$ cat config.mk
export PLATFORM = asap7
export DESIGN_NAME = register_dump_engine
export DESIGN_NICKNAME = d
export VERILOG_FILES = /design/src/rtl/register_dump_engine.sv
export SDC_FILE = /design/constraint.sdc
export NUM_CORES = 1
export LEC_CHECK = 0
export BUFFER_PORTS_ARGS = -buffer_cell BUFx2_ASAP7_75t_R
export CAP_MARGIN = 40
export CORE_MARGIN = 1
export CORE_UTILIZATION = 35
export CORNER = TC
export DETAILED_ROUTE_END_ITERATION = 6
export GPL_TIMING_DRIVEN = 0
export SYNTH_ARGS = -nofsm -noshare
export SYNTH_HDL_FRONTEND = slang
export SYNTH_SLANG_ARGS = --single-unit
$ cat constraint.sdc
# times in ps, capacitances in fF
create_clock -name clk -period 270 [get_ports clk]
set_clock_uncertainty 20 [all_clocks]
set_input_delay 67.5 -clock clk [delete_from_list [all_inputs] [get_ports clk]]
set_output_delay 67.5 -clock clk [all_outputs]
set_load 2 [all_outputs]
$ cat src/rtl/register_dump_engine.sv
// Debug register dump: walks the architected register file through a dedicated
// one-cycle-latency read port and streams {addr, data} byte pairs over valid/ready.
`timescale 1ns/1ps
module register_dump_engine #(
  parameter int DATA_WIDTH = 8
) (
  input  logic                  clk,
  input  logic                  rst_n,
  input  logic                  dump_req_i,
  input  logic                  abort_i,
  output logic                  busy_o,
  output logic                  done_o,
  output logic                  rf_rd_en_o,
  output logic [3:0]            rf_rd_addr_o,
  input  logic [DATA_WIDTH-1:0] rf_rd_data_i,
  output logic                  out_valid_o,
  input  logic                  out_ready_i,
  output logic [7:0]            out_data_o,
  output logic                  out_last_o
);

  typedef enum logic [3:0] {
    R0 = 4'd0, R1 = 4'd1, R2 = 4'd2, R3 = 4'd3,
    R4 = 4'd4, R5 = 4'd5, R6 = 4'd6, R7 = 4'd7,
    ACC = 4'd8, DBAR = 4'd9, DOFF = 4'd10,
    IBAR = 4'd13, IOFF = 4'd14, STATUS = 4'd15
  } reg_addr_e;

  typedef enum logic [2:0] {
    S_IDLE, S_READ, S_CAPTURE, S_SEND_ADDR, S_SEND_DATA, S_DONE
  } state_e;

  state_e                state_q, state_d;
  reg_addr_e             idx_q, idx_d;
  logic [DATA_WIDTH-1:0] data_q, data_d;
  logic                  hs;

  // Encodings 11 and 12 are unused, so DOFF is followed directly by IBAR.
  function automatic reg_addr_e next_idx(input reg_addr_e cur);
    if (cur == DOFF) return IBAR;
    return reg_addr_e'(4'(cur) + 4'd1);
  endfunction

  always_ff @(posedge clk or negedge rst_n) begin
    if (!rst_n) begin
      state_q <= S_IDLE;
      idx_q   <= R0;
      data_q  <= '0;
    end else begin
      state_q <= state_d;
      idx_q   <= idx_d;
      data_q  <= data_d;
    end
  end

  always_comb begin
    busy_o       = (state_q != S_IDLE);
    done_o       = (state_q == S_DONE);
    rf_rd_en_o   = (state_q == S_READ);
    rf_rd_addr_o = idx_q;
    out_valid_o  = (state_q == S_SEND_ADDR) || (state_q == S_SEND_DATA);
    out_last_o   = (state_q == S_SEND_DATA) && (idx_q == STATUS);
    out_data_o   = 8'h00;
    if (state_q == S_SEND_ADDR) out_data_o = {4'h0, 4'(idx_q)};
    else if (state_q == S_SEND_DATA) out_data_o = data_q;
  end

  assign hs = out_valid_o && out_ready_i;

  always_comb begin
    state_d = state_q;
    idx_d   = idx_q;
    data_d  = data_q;
    case (state_q)
      S_IDLE: begin
        if (dump_req_i) begin
          state_d = S_READ;
          idx_d   = R0;
        end
      end
      S_READ:    state_d = S_CAPTURE;
      S_CAPTURE: begin
        // Single capture per register; later register writes cannot leak in.
        data_d  = rf_rd_data_i;
        state_d = S_SEND_ADDR;
      end
      S_SEND_ADDR: if (hs) state_d = S_SEND_DATA;
      S_SEND_DATA: begin
        if (hs) begin
          if (idx_q == STATUS) state_d = S_DONE;
          else begin
            idx_d   = next_idx(idx_q);
            state_d = S_READ;
          end
        end
      end
      S_DONE:  state_d = S_IDLE;
      default: state_d = S_IDLE;
    endcase
    // Abort wins over any handshake in the same cycle.
    if (abort_i && state_q != S_IDLE) state_d = S_IDLE;
  end

endmodule
Yosys cells after proc, flatten, opt, wreduce, memory -nomap -nowiden
Cells that the tools add are included.
Widths: inputs -> output; s select.
{"block": "word_totals", "word_cells": 44, "out_inout_bits": 17, "in_bits": 13, "regBits": 15}
{"block": "op_classes", "mux": 18, "eq_ne": 13, "add_sub_neg": 1, "reduce_logical": 9}
{"operator": "$mux 4", "n": 5}
{"operator": "$mux 8", "n": 2}
{"operator": "$mux 3", "n": 5}
{"operator": "$pmux 3 s5", "n": 1}
{"operator": "$eq 4x4->1 const B", "n": 2}
{"operator": "$pmux 4 s2", "n": 1}
{"operator": "$eq 3x2->1 const B", "n": 2}
{"operator": "$eq 3x3->1 const B", "n": 2}
{"operator": "$ne 2x2->1 const B", "n": 3}
{"operator": "$ne 3x2->1 const B", "n": 2}
{"operator": "$add 4x1->4 const B", "n": 1}
{"operator": "$mux 1", "n": 4}
{"operator": "$reduce_and 4->1", "n": 1}
{"operator": "$eq 3x1->1 const B", "n": 1}
{"operator": "$logic_and 1x1->1", "n": 3}
{"operator": "$logic_not 3->1", "n": 1}
{"operator": "$ne 3x3->1 const B", "n": 1}
{"operator": "$reduce_and 3->1", "n": 1}
{"operator": "$reduce_bool 3->1", "n": 1}
{"operator": "$reduce_bool 2->1", "n": 1}
{"operator": "$logic_or 1x1->1", "n": 1}

Depth between registers and ports, before layout
Gate-level depths: netlist (run 1).
{"block": "depth", "depth_word": 9, "ltp_mapped": 7, "ltp_nobuf": 4}

Worst setup path before layout (run 1)
OpenSTA, ideal clock, no wires.
{"block": "synth_path", "path_kind": "reg2out", "from": "register state_q[2]", "to": "output port out_valid_o", "path_stages_with_launch": 5, "n_path_buf": 1, "arrival_ps": 171.5, "t_required_ps": 182.5, "slack_ps": 11.0, "path_cell_list": "DFFASRHQNx1 -> INVx2 -> OR3x1 -> BUFx3 -> NAND2x1"}
{"block": "synth_between", "elab_chain_len": 2, "elab_cells_between_ends": 3, "cone_classes": "eq/ne: 2; reduce/logical: 1"}
{"element": "start, declared", "line": "33", "text": "state_e state_q, state_d;"}
{"element": "start signal, assigned", "line": "50", "text": "state_q <= state_d;"}
{"element": "$eq 3x2->1 or $eq 3x3->1 (tied branches)", "line": "61", "text": "out_valid_o = (state_q == S_SEND_ADDR) || (state_q == S_SEND_DATA);"}
{"element": "$logic_or 1x1->1 *", "line": "61"}
{"element": "end, declared", "line": "16", "text": "output logic out_valid_o,"}
Every way passes the cells marked *; elsewhere a longest branch is shown, timed or not.

Worst setup path after layout (run 1)
{"block": "layout_path", "from": "register state_q[0]", "to": "output port out_data_o[6]"}
{"block": "layout_between", "elab_chain_len": 3, "elab_cells_between_ends": 4, "cone_classes": "eq/ne: 2; mux: 2"}
{"element": "$eq 3x3->1", "line": "65", "text": "else if (state_q == S_SEND_DATA) out_data_o = data_q;"}
{"element": "$mux 8", "line": "65"}
{"element": "$mux 8 *", "line": "64", "text": "if (state_q == S_SEND_ADDR) out_data_o = {4'h0, 4'(idx_q)};"}
{"element": "end, declared", "line": "18", "text": "output logic [7:0] out_data_o,"}
Marks and branches as above.

==> results_dict.tcl, run 1 <==
set metrics [dict create \
    nets 180 \
    reg2reg_to "rf_rd_addr_o[1]" \
    synth_top_area_cell "DFFASRHQNx1" \
    drcViolationCount 0 \
    crit_path_max_incr_delay_ps 64 \
    dieArea_um2 72.3 \
    ys_async_sr_fraction_pct 100 \
    viasPerCell 5.69 \
    synth_seq_cells 15 \
    p_seq_share_pct 28.5 \
    clk_pin_slew_ps 26 \
    p_switching_uw 153 \
    report.final.slew_viol_count 0 \
    ctsRootBufferMaster "BUFx2" \
    grt_max_degree 16 \
    ioPinCount 30 \
    pwr_density_cell_nw_per_um2 18500 \
    worstHoldPathType "in2async" \
    status "complete, but fails checks" \
    postLayoutSetupSlackWorst_ps -38.5 \
    synth_most_common_cell "DFFASRHQNx1" \
    worstMarginPinSlew_ps 66.9 \
    diodes 0 \
    synth_sequential_area_ratio_pct 38.4 \
    syn_to_final_growth_pct 42.4 \
    synthTopCellsByCount "DFFASRHQNx1 (15), NOR2x1 (13), INVx1 (9), AO21x1 (8), OR3x1 (8)" \
    synth_area_per_cell_um2 0.145 \
    m3WireLength_um 160 \
    insertion_delay_ps 43 \
    p_leak_nw 19.0 \
    cts_inserted_buffers 3 \
    wl_per_cell_um 1.50 \
    synth.top_cell.area_share_pct 38.4 \
    final_area_um2 21.1 \
    wl_um 317 \
    ys_warn_count 1 \
    min_period_ps 308 \
    cts_sinks 15 \
    cp-start-kind "flop" \
    cts_tree "built" \
    finalPower_uw 389 \
    clkPwrFrac_pct 9.1 \
    crit_path_max_fanout 5 \
    max_freq_mhz 3240 \
    synth-main-ff-cell "DFFASRHQNx1" \
    dpl_cell_area_um2 18.9 \
    synth_cell_types 30 \
    drt_iter0_drc 37 \
    slowest_stage "DFFASRHQNx1" \
    syn_area_um2 14.8 \
    finalCritPeriodShare_pct 114 \
    place.gp.congestion 0.471 \
    end_kind "primary output" \
    synthTopCellsByArea "DFFASRHQNx1 (38%), NOR2x1 (7.7%), BUFx6f (6.9%)" \
    grt_pass1_vias 1172 \
    drtAntennaViolNets 0 \
    rows 23 \
    wl_m2_um 113 \
    vdd_ir_drop_max_uv 4530 \
    detailedPlacementHpwl_um 225 \
    gr-total-overflow 0 \
    critPathKind "reg2out" \
    reg2reg_depth 7 \
    first_pass_iters 2 \
    grt_pass1_wl_um 512 \
    gr-usage-all-layers_pct 5.84 \
    design.core.area_um2 39.9 \
    clockBufferDepth 2 \
    slew_headroom_pct 79.1 \
    hold_violations 0 \
    arrival_ps 221 \
    dr_wl_m4_um 25 \
    combPwrFrac_pct 62.4 \
    path_cells "BUFx6f, AND2x4, NAND2x2, BUFx6f, NOR2x1, BUFx3" \
    start_util_pct 37.1 \
    htreeDepth 1 \
    switching_share_pct 39.2 \
    setup_viol 13 \
    layout-drive-gt1-share_pct 47.6 \
    rr_startpoint "state_q[0]" \
    io_buffers 29 \
    dieHeight_um 8.50 \
    fp.dieW_um 8.50 \
    place_ws_ps -15.4 \
    rsz0062_at_grt "true" \
    violations "negative setup slack" \
    required_ps 183 \
    drv_cap 0 \
    tns_ps -442 \
    p_int_uw 237 \
    vias 1207 \
    postSynthCellCount 102 \
    cp_common_cell "BUFx6f" \
    fin_util_pct 52.8 \
    r2r_setup_slack_ps 9 \
]
through the flow:
step	cells	hold WS, ps
detailed placement	191	52.9
finish	212	5.13
floorplan	116	26.3
CTS	209	5.12
global route	212	4.32
global placement	191	53.3
repair_timing:
action	CTS	global route
endpoints found under the setup margin	13	17
gates cloned	1	0
pin swaps	6	4
setup buffers	13	6
resized for setup	19	5
hold buffers	0	0
cell usage in the layout, fill, tap and decap left out:
cell type / netlist / layout
INVx2: 1 / 2
BUFx6f: 7 / 10
NOR2x1: 13 / 12
BUFx3: 1 / 27
AO21x2: 2 / 2
OA222x2: 1 / 1
TIEHIx1: 1 / 15
OR3x1: 8 / 8
NAND2x1: 4 / 4
AND2x2: 2 / 2
OAI21x1: 2 / 2
NOR2x2: 0 / 1
OR4x2: 2 / 2
OA211x2: 1 / 1
OA21x2: 1 / 1
OA31x2: 1 / 1
AND3x1: 5 / 5
AO33x2: 1 / 1
AND2x4: 2 / 2
BUFx2: 0 / 21
BUFx12f: 1 / 1
AOI21x1: 2 / 2
AND4x1: 1 / 1
NOR3x2: 1 / 1
INVx1: 9 / 8
DFFASRHQNx1: 15 / 15
AO21x1: 8 / 8
NAND2x2: 2 / 2
AOI221x1: 1 / 1
AO32x1: 2 / 2
OAI22x1: 4 / 4
INVx4: 1 / 1
final cells by class:
type | count | area [um2]
multi-input combinational | 66 | 7.22
tie | 15 | 0.656
inverter | 11 | 0.554
clock buffer | 4 | 0.292
tap | 46 | 1.34
buffer | 7 | 1.14
fill | 237 | 18.8
sequential | 15 | 5.69
timing repair buffer | 48 | 4.18
sequential cells by signal, indices dropped and copies added, names as in the netlist:
register,flops
data_q,8
rf_rd_addr_o,4
state_q,3
worst max-delay path: cells and delay by family, from the launching register on:
family	cells	cell delay (ps)
buffers and inverters	3	68
AND/OR/NAND/NOR	3	45
flip-flops	1	64
logic make-up (layout without fill, tap and decap cells):
family	after synthesis	in the layout	share of synthesized area, %
AOI/OAI and AO/OA	26	26	21.3
buffers and inverters	20	70	12.9
DFF	15	15	38.4
other	1	15	0.296
and+or+nand+nor	40	40	27.1
layer usage:
metal / track usage, % / part of all wire, % / vias to the layer above
M6: 0 / 0 / 0
M4: 2.50 / 7.9 / 21
M7: 0 / 0 / -
M1: - / - / 460
M3: 12.0 / 50 / 61
M5: 2.31 / 5.7 / 0
M2: 11.7 / 36 / 665
how the worst max path moves through the flow:
stage               slack [ps]  cells after the start       endpoint        from
CTS                        -41                      6  out_data_o[6]  state_q[0]
floorplan                   11                      4    out_valid_o  state_q[2]
detailed placement         -15                      5  out_data_o[2]  state_q[2]
global route               -49                      6  out_data_o[6]  state_q[0]
global placement           -15                      5  out_data_o[1]  state_q[2]
finish                     -38                      6  out_data_o[6]  state_q[0]
power groups by stage:
stage / sequential, mW / clock [mW] / combinational (mW)
floorplan: 0.111 / 0 / 0.178
global placement: 0.113 / 0 / 0.207
detailed placement: 0.113 / 0 / 0.210
CTS: 0.110 / 0.0364 / 0.245
global route: 0.113 / 0.0390 / 0.253
finish: 0.111 / 0.0355 / 0.243
Power figures use the tool's default switching activity.
==> run 2, diff against run 1 <==
GPL_TIMING_DRIVEN = default   (was 0)
==> run 2 against run 1 <==
  * The run still ends with negative setup slack unresolved
  * Core utilization is 0.37 points lower
  * Count of clock-buffer cells in the layout is 1 lower
  * Non-clock buffer count is 1 lower
  * Sequential cell count is the same
  * Critical path type unchanged
  * Sequential share of layout area increased by 0.19 points
  * Hold slack improved by 12 ps
  * Wire length shrank 1.6%
  * Combinational power is 4% higher
  * Clock power up 5.9%
  * Cell count unchanged
  * Sequential power is essentially flat
  * Global-route usage hardly changed
==> results_dict.tcl, run 2 (synthesis results as in run 1) <==
set metrics [dict create \
    dieHeight_um 8.50 \
    gr-usage-all-layers_pct 5.83 \
    htreeDepth 1 \
    start_util_pct 37.1 \
    grt_pass1_vias 1151 \
    switching_share_pct 40.2 \
    final_common_cell "BUFx3" \
    min_period_ps 303 \
    violations "negative setup slack" \
    nets 180 \
    hold_violations 0 \
    syn_to_final_growth_pct 41.4 \
    slew_headroom_pct 79.3 \
    ioPinCount 30 \
    place.gp.congestion 0.473 \
    slowest_stage "DFFASRHQNx1" \
    busiest_layer "M2" \
    fp.dieW_um 8.50 \
    rows 23 \
    worstHoldPathType "in2async" \
    p_switching_uw 162 \
    finalCritPeriodShare_pct 112 \
    final_area_um2 20.9 \
    rsz0062_at_grt "true" \
    finalPower_uw 403 \
    vias 1182 \
    dr_wl_m4_um 27 \
    diodes 0 \
    critPathKind "reg2out" \
    cts_tree "built" \
    setup_viol 13 \
    dpl_cell_area_um2 18.4 \
    cts_inserted_buffers 3 \
    use_m3_pct 11.6 \
    viasPerCell 5.58 \
    arrival_ps 215 \
    combPwrFrac_pct 62.8 \
    drt_iter0_drc 30 \
    rr_startpoint "state_q[1]" \
    largest_reg_flops 8 \
    drv_cap 0 \
    first_pass_iters 3 \
    max_freq_mhz 3300 \
    vdd_ir_drop_max_uv 5750 \
    path_cells "INVx2, OR3x2, OAI22x1, BUFx3" \
    p_seq_share_pct 27.9 \
    m3WireLength_um 155 \
    fin_util_pct 52.4 \
    grt_max_degree 17 \
    wl_um 312 \
    p_int_uw 241 \
    grt_pass1_wl_um 516 \
    grt_use_m2_pct 11.8 \
    end_kind "primary output" \
    dieArea_um2 72.3 \
    most-common-layout-cells "BUFx3 (30), BUFx2 (20), DFFASRHQNx1 (15), TIEHIx1 (15), NOR2x1 (13)" \
    drcViolationCount 0 \
    m4_usage_pct 2.32 \
    n_fill_cell 224 \
    detailedPlacementHpwl_um 234 \
    reg2reg_to "data_q[7]" \
    worst-path-stages 4 \
    cp.buffers_inverters 2 \
    clkPwrFrac_pct 9.3 \
    design.core.area_um2 39.9 \
    wl_per_cell_um 1.47 \
    ctsRootBufferMaster "BUFx2" \
    reg2reg_depth 8 \
    layout-drive-gt1-share_pct 48.2 \
    drtAntennaViolNets 0 \
    gr-total-overflow 0 \
    report.final.slew_viol_count 0 \
    postLayoutSetupSlackWorst_ps -32.7 \
    p_leak_nw 17.8 \
    clockBufferDepth 2 \
    cts_sinks 15 \
    clk_pin_slew_ps 32 \
    crit_path_max_fanout 6 \
    pwr_density_cell_nw_per_um2 19300 \
    cp_top_family "flip-flops" \
    io_buffers 29 \
    status "complete, but fails checks" \
    required_ps 183 \
    r2r_setup_slack_ps 6 \
    wl_m2_um 109 \
    crit_path_max_incr_delay_ps 67 \
    cp-start-kind "flop" \
    worstMarginPinSlew_ps 66.4 \
    insertion_delay_ps 45 \
    top_register "data_q" \
]
run 2: power groups by stage:
stage,registers (mW),logic (mW),clock network [mW]
2_1_floorplan,0.111,0.178,0
3_3_place_gp,0.114,0.191,0
3_5_place_dp,0.114,0.193,0
6_report,0.113,0.253,0.0376
5_1_grt,0.114,0.264,0.0404
4_1_cts,0.112,0.235,0.0382
run 2: layer usage:
metal	vias to the layer above	part of all wire, %
M5	0	6.4
M7	-	0
M3	68	50
M4	21	8.7
M1	461	-
M2	632	35
M6	0	0
run 2: repair_timing:
item	in CTS	in global routing
setup buffers	12	4
pin swaps	11	1
endpoints found under the setup margin	13	15
cloned	1	0
hold buffers	0	1
hold endpoints to repair	0	2
resized for setup	19	5
run 2: per-stage QoR:
stage	std cells	worst slack [ps]	hold slack, ps	setup TNS [ps]
floorplan	116	11.0	26.3	0
global route	212	-41.7	14.2	-460
finish	212	-32.7	16.7	-350
detailed placement	192	4.71	56.7	0
global placement	192	5.85	56.6	0
CTS	208	-34.3	1.03	-363
run 2: how the worst max path moves through the flow:
stage,start,end,slack (ps)
global route,state_q[2],out_data_o[0],-42
CTS,state_q[2],out_data_o[0],-34
floorplan,state_q[2],out_valid_o,11
finish,state_q[2],out_data_o[0],-33
detailed placement,state_q[2],out_valid_o,5
global placement,state_q[1],out_data_o[1],6
run 2: cell type report:
type	instances	area (um2)	share of cell area, %
Sequential cell	15	5.69	27.2
Timing Repair Buffer	54	5.00	23.9
Clock inverter	1	0.0875	0.418
Tap cell	46	1.34	6.41
Multi-Input combinational cell	67	7.38	35.3
Inverter	11	0.554	2.65
Clock buffer	3	0.219	1.05
Tie cell	15	0.656	3.14
==> run 3, diff against run 2 <==
CTS_BUF_LIST = BUFx16f_ASAP7_75t_R   (was default)
==> run 3 against run 2 <==
  * The run still ends with negative setup slack unresolved
  * Core utilization is 0.88 points higher
  * Power is 14% higher
  * Sequential share of layout area is 0.45 points lower
  * Clock power grew to 2.9 times the previous value
  * Largest power group unchanged
  * Critical path type unchanged
  * Count of clock-buffer cells in the layout stayed put
  * Wire length is 3.8% higher
  * Hold slack better by 0.41 ps
  * Cell count is 0.94% lower
  * Combinational power is 6% lower
  * Via count is 1.9% higher
  * Largest cell class unchanged
  * Die area stayed put
  * Worst setup slack better by 14 ps
==> results_dict.tcl, run 3 (synthesis results as in run 1) <==
set metrics [dict create \
    status "complete, but fails checks" \
    violations "negative setup slack" \
    viasPerCell 5.73 \
    first_pass_iters 2 \
    wl_um 324 \
    cts_tree "built" \
    worstHoldPathType "in2async" \
    end_kind "primary output" \
    vdd_ir_drop_max_uv 6080 \
    dieHeight_um 8.50 \
    cts_inserted_buffers 3 \
    clk_pin_slew_ps 10 \
    finalPower_uw 461 \
    fp.dieW_um 8.50 \
    gr-usage-all-layers_pct 6.08 \
    drt_iter0_drc 59 \
    fin_util_pct 53.3 \
    vias 1204 \
    postLayoutSetupSlackWorst_ps -18.2 \
    cp-start-kind "flop" \
    layout-drive-gt1-share_pct 47.0 \
    design.core.area_um2 39.9 \
    dpl_cell_area_um2 18.4 \
    cts_hold_buf 0 \
    gr-total-overflow 0 \
    reg2reg_depth 8 \
    io_buffers 29 \
    slew_headroom_pct 79.3 \
    min_period_ps 288 \
    reg2reg_to "data_q[7]" \
    syn_to_final_growth_pct 43.7 \
    worstMarginPinSlew_ps 66.2 \
    diodes 0 \
    hold_violations 0 \
    max_freq_mhz 3470 \
    r2r_setup_slack_ps 7 \
    whs_ps 17.1 \
    top_register "data_q" \
    rr_startpoint "state_q[1]" \
    rows 23 \
    insertion_delay_ps 37 \
    pwr_density_cell_nw_per_um2 21700 \
    largest_reg_flops 8 \
    nets 178 \
    drcViolationCount 0 \
    setup_viol 13 \
    multi_input_area_um2 7.32 \
    required_ps 183 \
    drtAntennaViolNets 0 \
    htreeDepth 1 \
    critPathKind "reg2out" \
    dieArea_um2 72.3 \
    cts_sinks 15 \
    crit_path_max_fanout 6 \
    final_common_cell "BUFx3" \
    n_fill_cell 213 \
    most-common-layout-cells "BUFx3 (32), BUFx2 (16), DFFASRHQNx1 (15), TIEHIx1 (15), NOR2x1 (13)" \
    ioPinCount 30 \
    finalCritPeriodShare_pct 107 \
    arrival_ps 201 \
    start_util_pct 37.1 \
    drv_cap 0 \
    wl_per_cell_um 1.54 \
    ctsRootBufferMaster "BUFx16f" \
    report.final.slew_viol_count 0 \
    regArea_um2 5.69 \
    rsz0062_at_grt "true" \
    p_leak_nw 18.6 \
    grt_pass1_wl_um 535 \
    place.gp.congestion 0.473 \
    detailedPlacementHpwl_um 234 \
    clockBufferDepth 2 \
    grt_max_degree 17 \
    final_area_um2 21.3 \
    grt_pass1_vias 1174 \
]
==> run 3: layout make-up <==
cell class | count | area share (%)
Multi-Input combinational cell | 67 | 34.4
Sequential cell | 15 | 26.7
Timing Repair Buffer | 52 | 21.9
Tap cell | 46 | 6.31
Clock buffer | 3 | 4.52
Tie cell | 15 | 3.08
Inverter | 11 | 2.60
Clock inverter | 1 | 0.411
==> run 3: worst max-delay path, stage by stage (launching register included) <==
cell and delay (ps):
DFFASRHQNx1 70, AND2x4 32, NAND2x2 23, OAI22x1 17, BUFx3 23
==> run 3: routing by layer <==
metal | vias up | GRT usage [%] | share of wire [%] | wire [um]
M1 | 457 | - | - | -
M2 | 654 | 11.8 | 34 | 109
M3 | 72 | 12.8 | 52 | 168
M4 | 21 | 2.68 | 8.6 | 28
M5 | 0 | 2.44 | 5.6 | 18
M6 | 0 | 0 | 0 | 0
M7 | - | 0 | 0 | 0
==> run 3: what timing repair did <==
| item | 4_1_cts | 5_1_grt |
|---|---|---|
| cloned | 1 | 0 |
| pin swaps | 10 | 3 |
| endpoints found under the setup margin | 12 | 13 |
| setup buffers | 12 | 2 |
| gates resized for setup | 19 | 0 |
==> run 3: power by group <==
group	total [mW]	switching [mW]	leakage, nW	internal, mW
clock	0.109	0.0308	1.64	0.0786
combinational	0.238	0.112	14.6	0.125
sequential	0.113	0.0219	2.40	0.0916
total	0.461	0.165	18.6	0.296
==> run 3: through the flow <==
stage | setup slack, ps | setup TNS, ps | instances
after floorplan | 11.0 | 0 | 116
after global placement | 5.85 | 0 | 192
after detailed placement | 4.71 | 0 | 192
after CTS | -18.6 | -163 | 208
after global routing | -23.4 | -234 | 210
final | -18.2 | -169 | 210
==> run 3: worst max path at each step <==
stage,endpoint,startpoint,slack (ps)
floorplan,out_valid_o,state_q[2],11
global placement,out_data_o[1],state_q[1],6
detailed placement,out_valid_o,state_q[2],5
CTS,out_data_o[0],state_q[1],-19
global route,out_data_o[0],state_q[1],-23
finish,out_data_o[0],state_q[1],-18
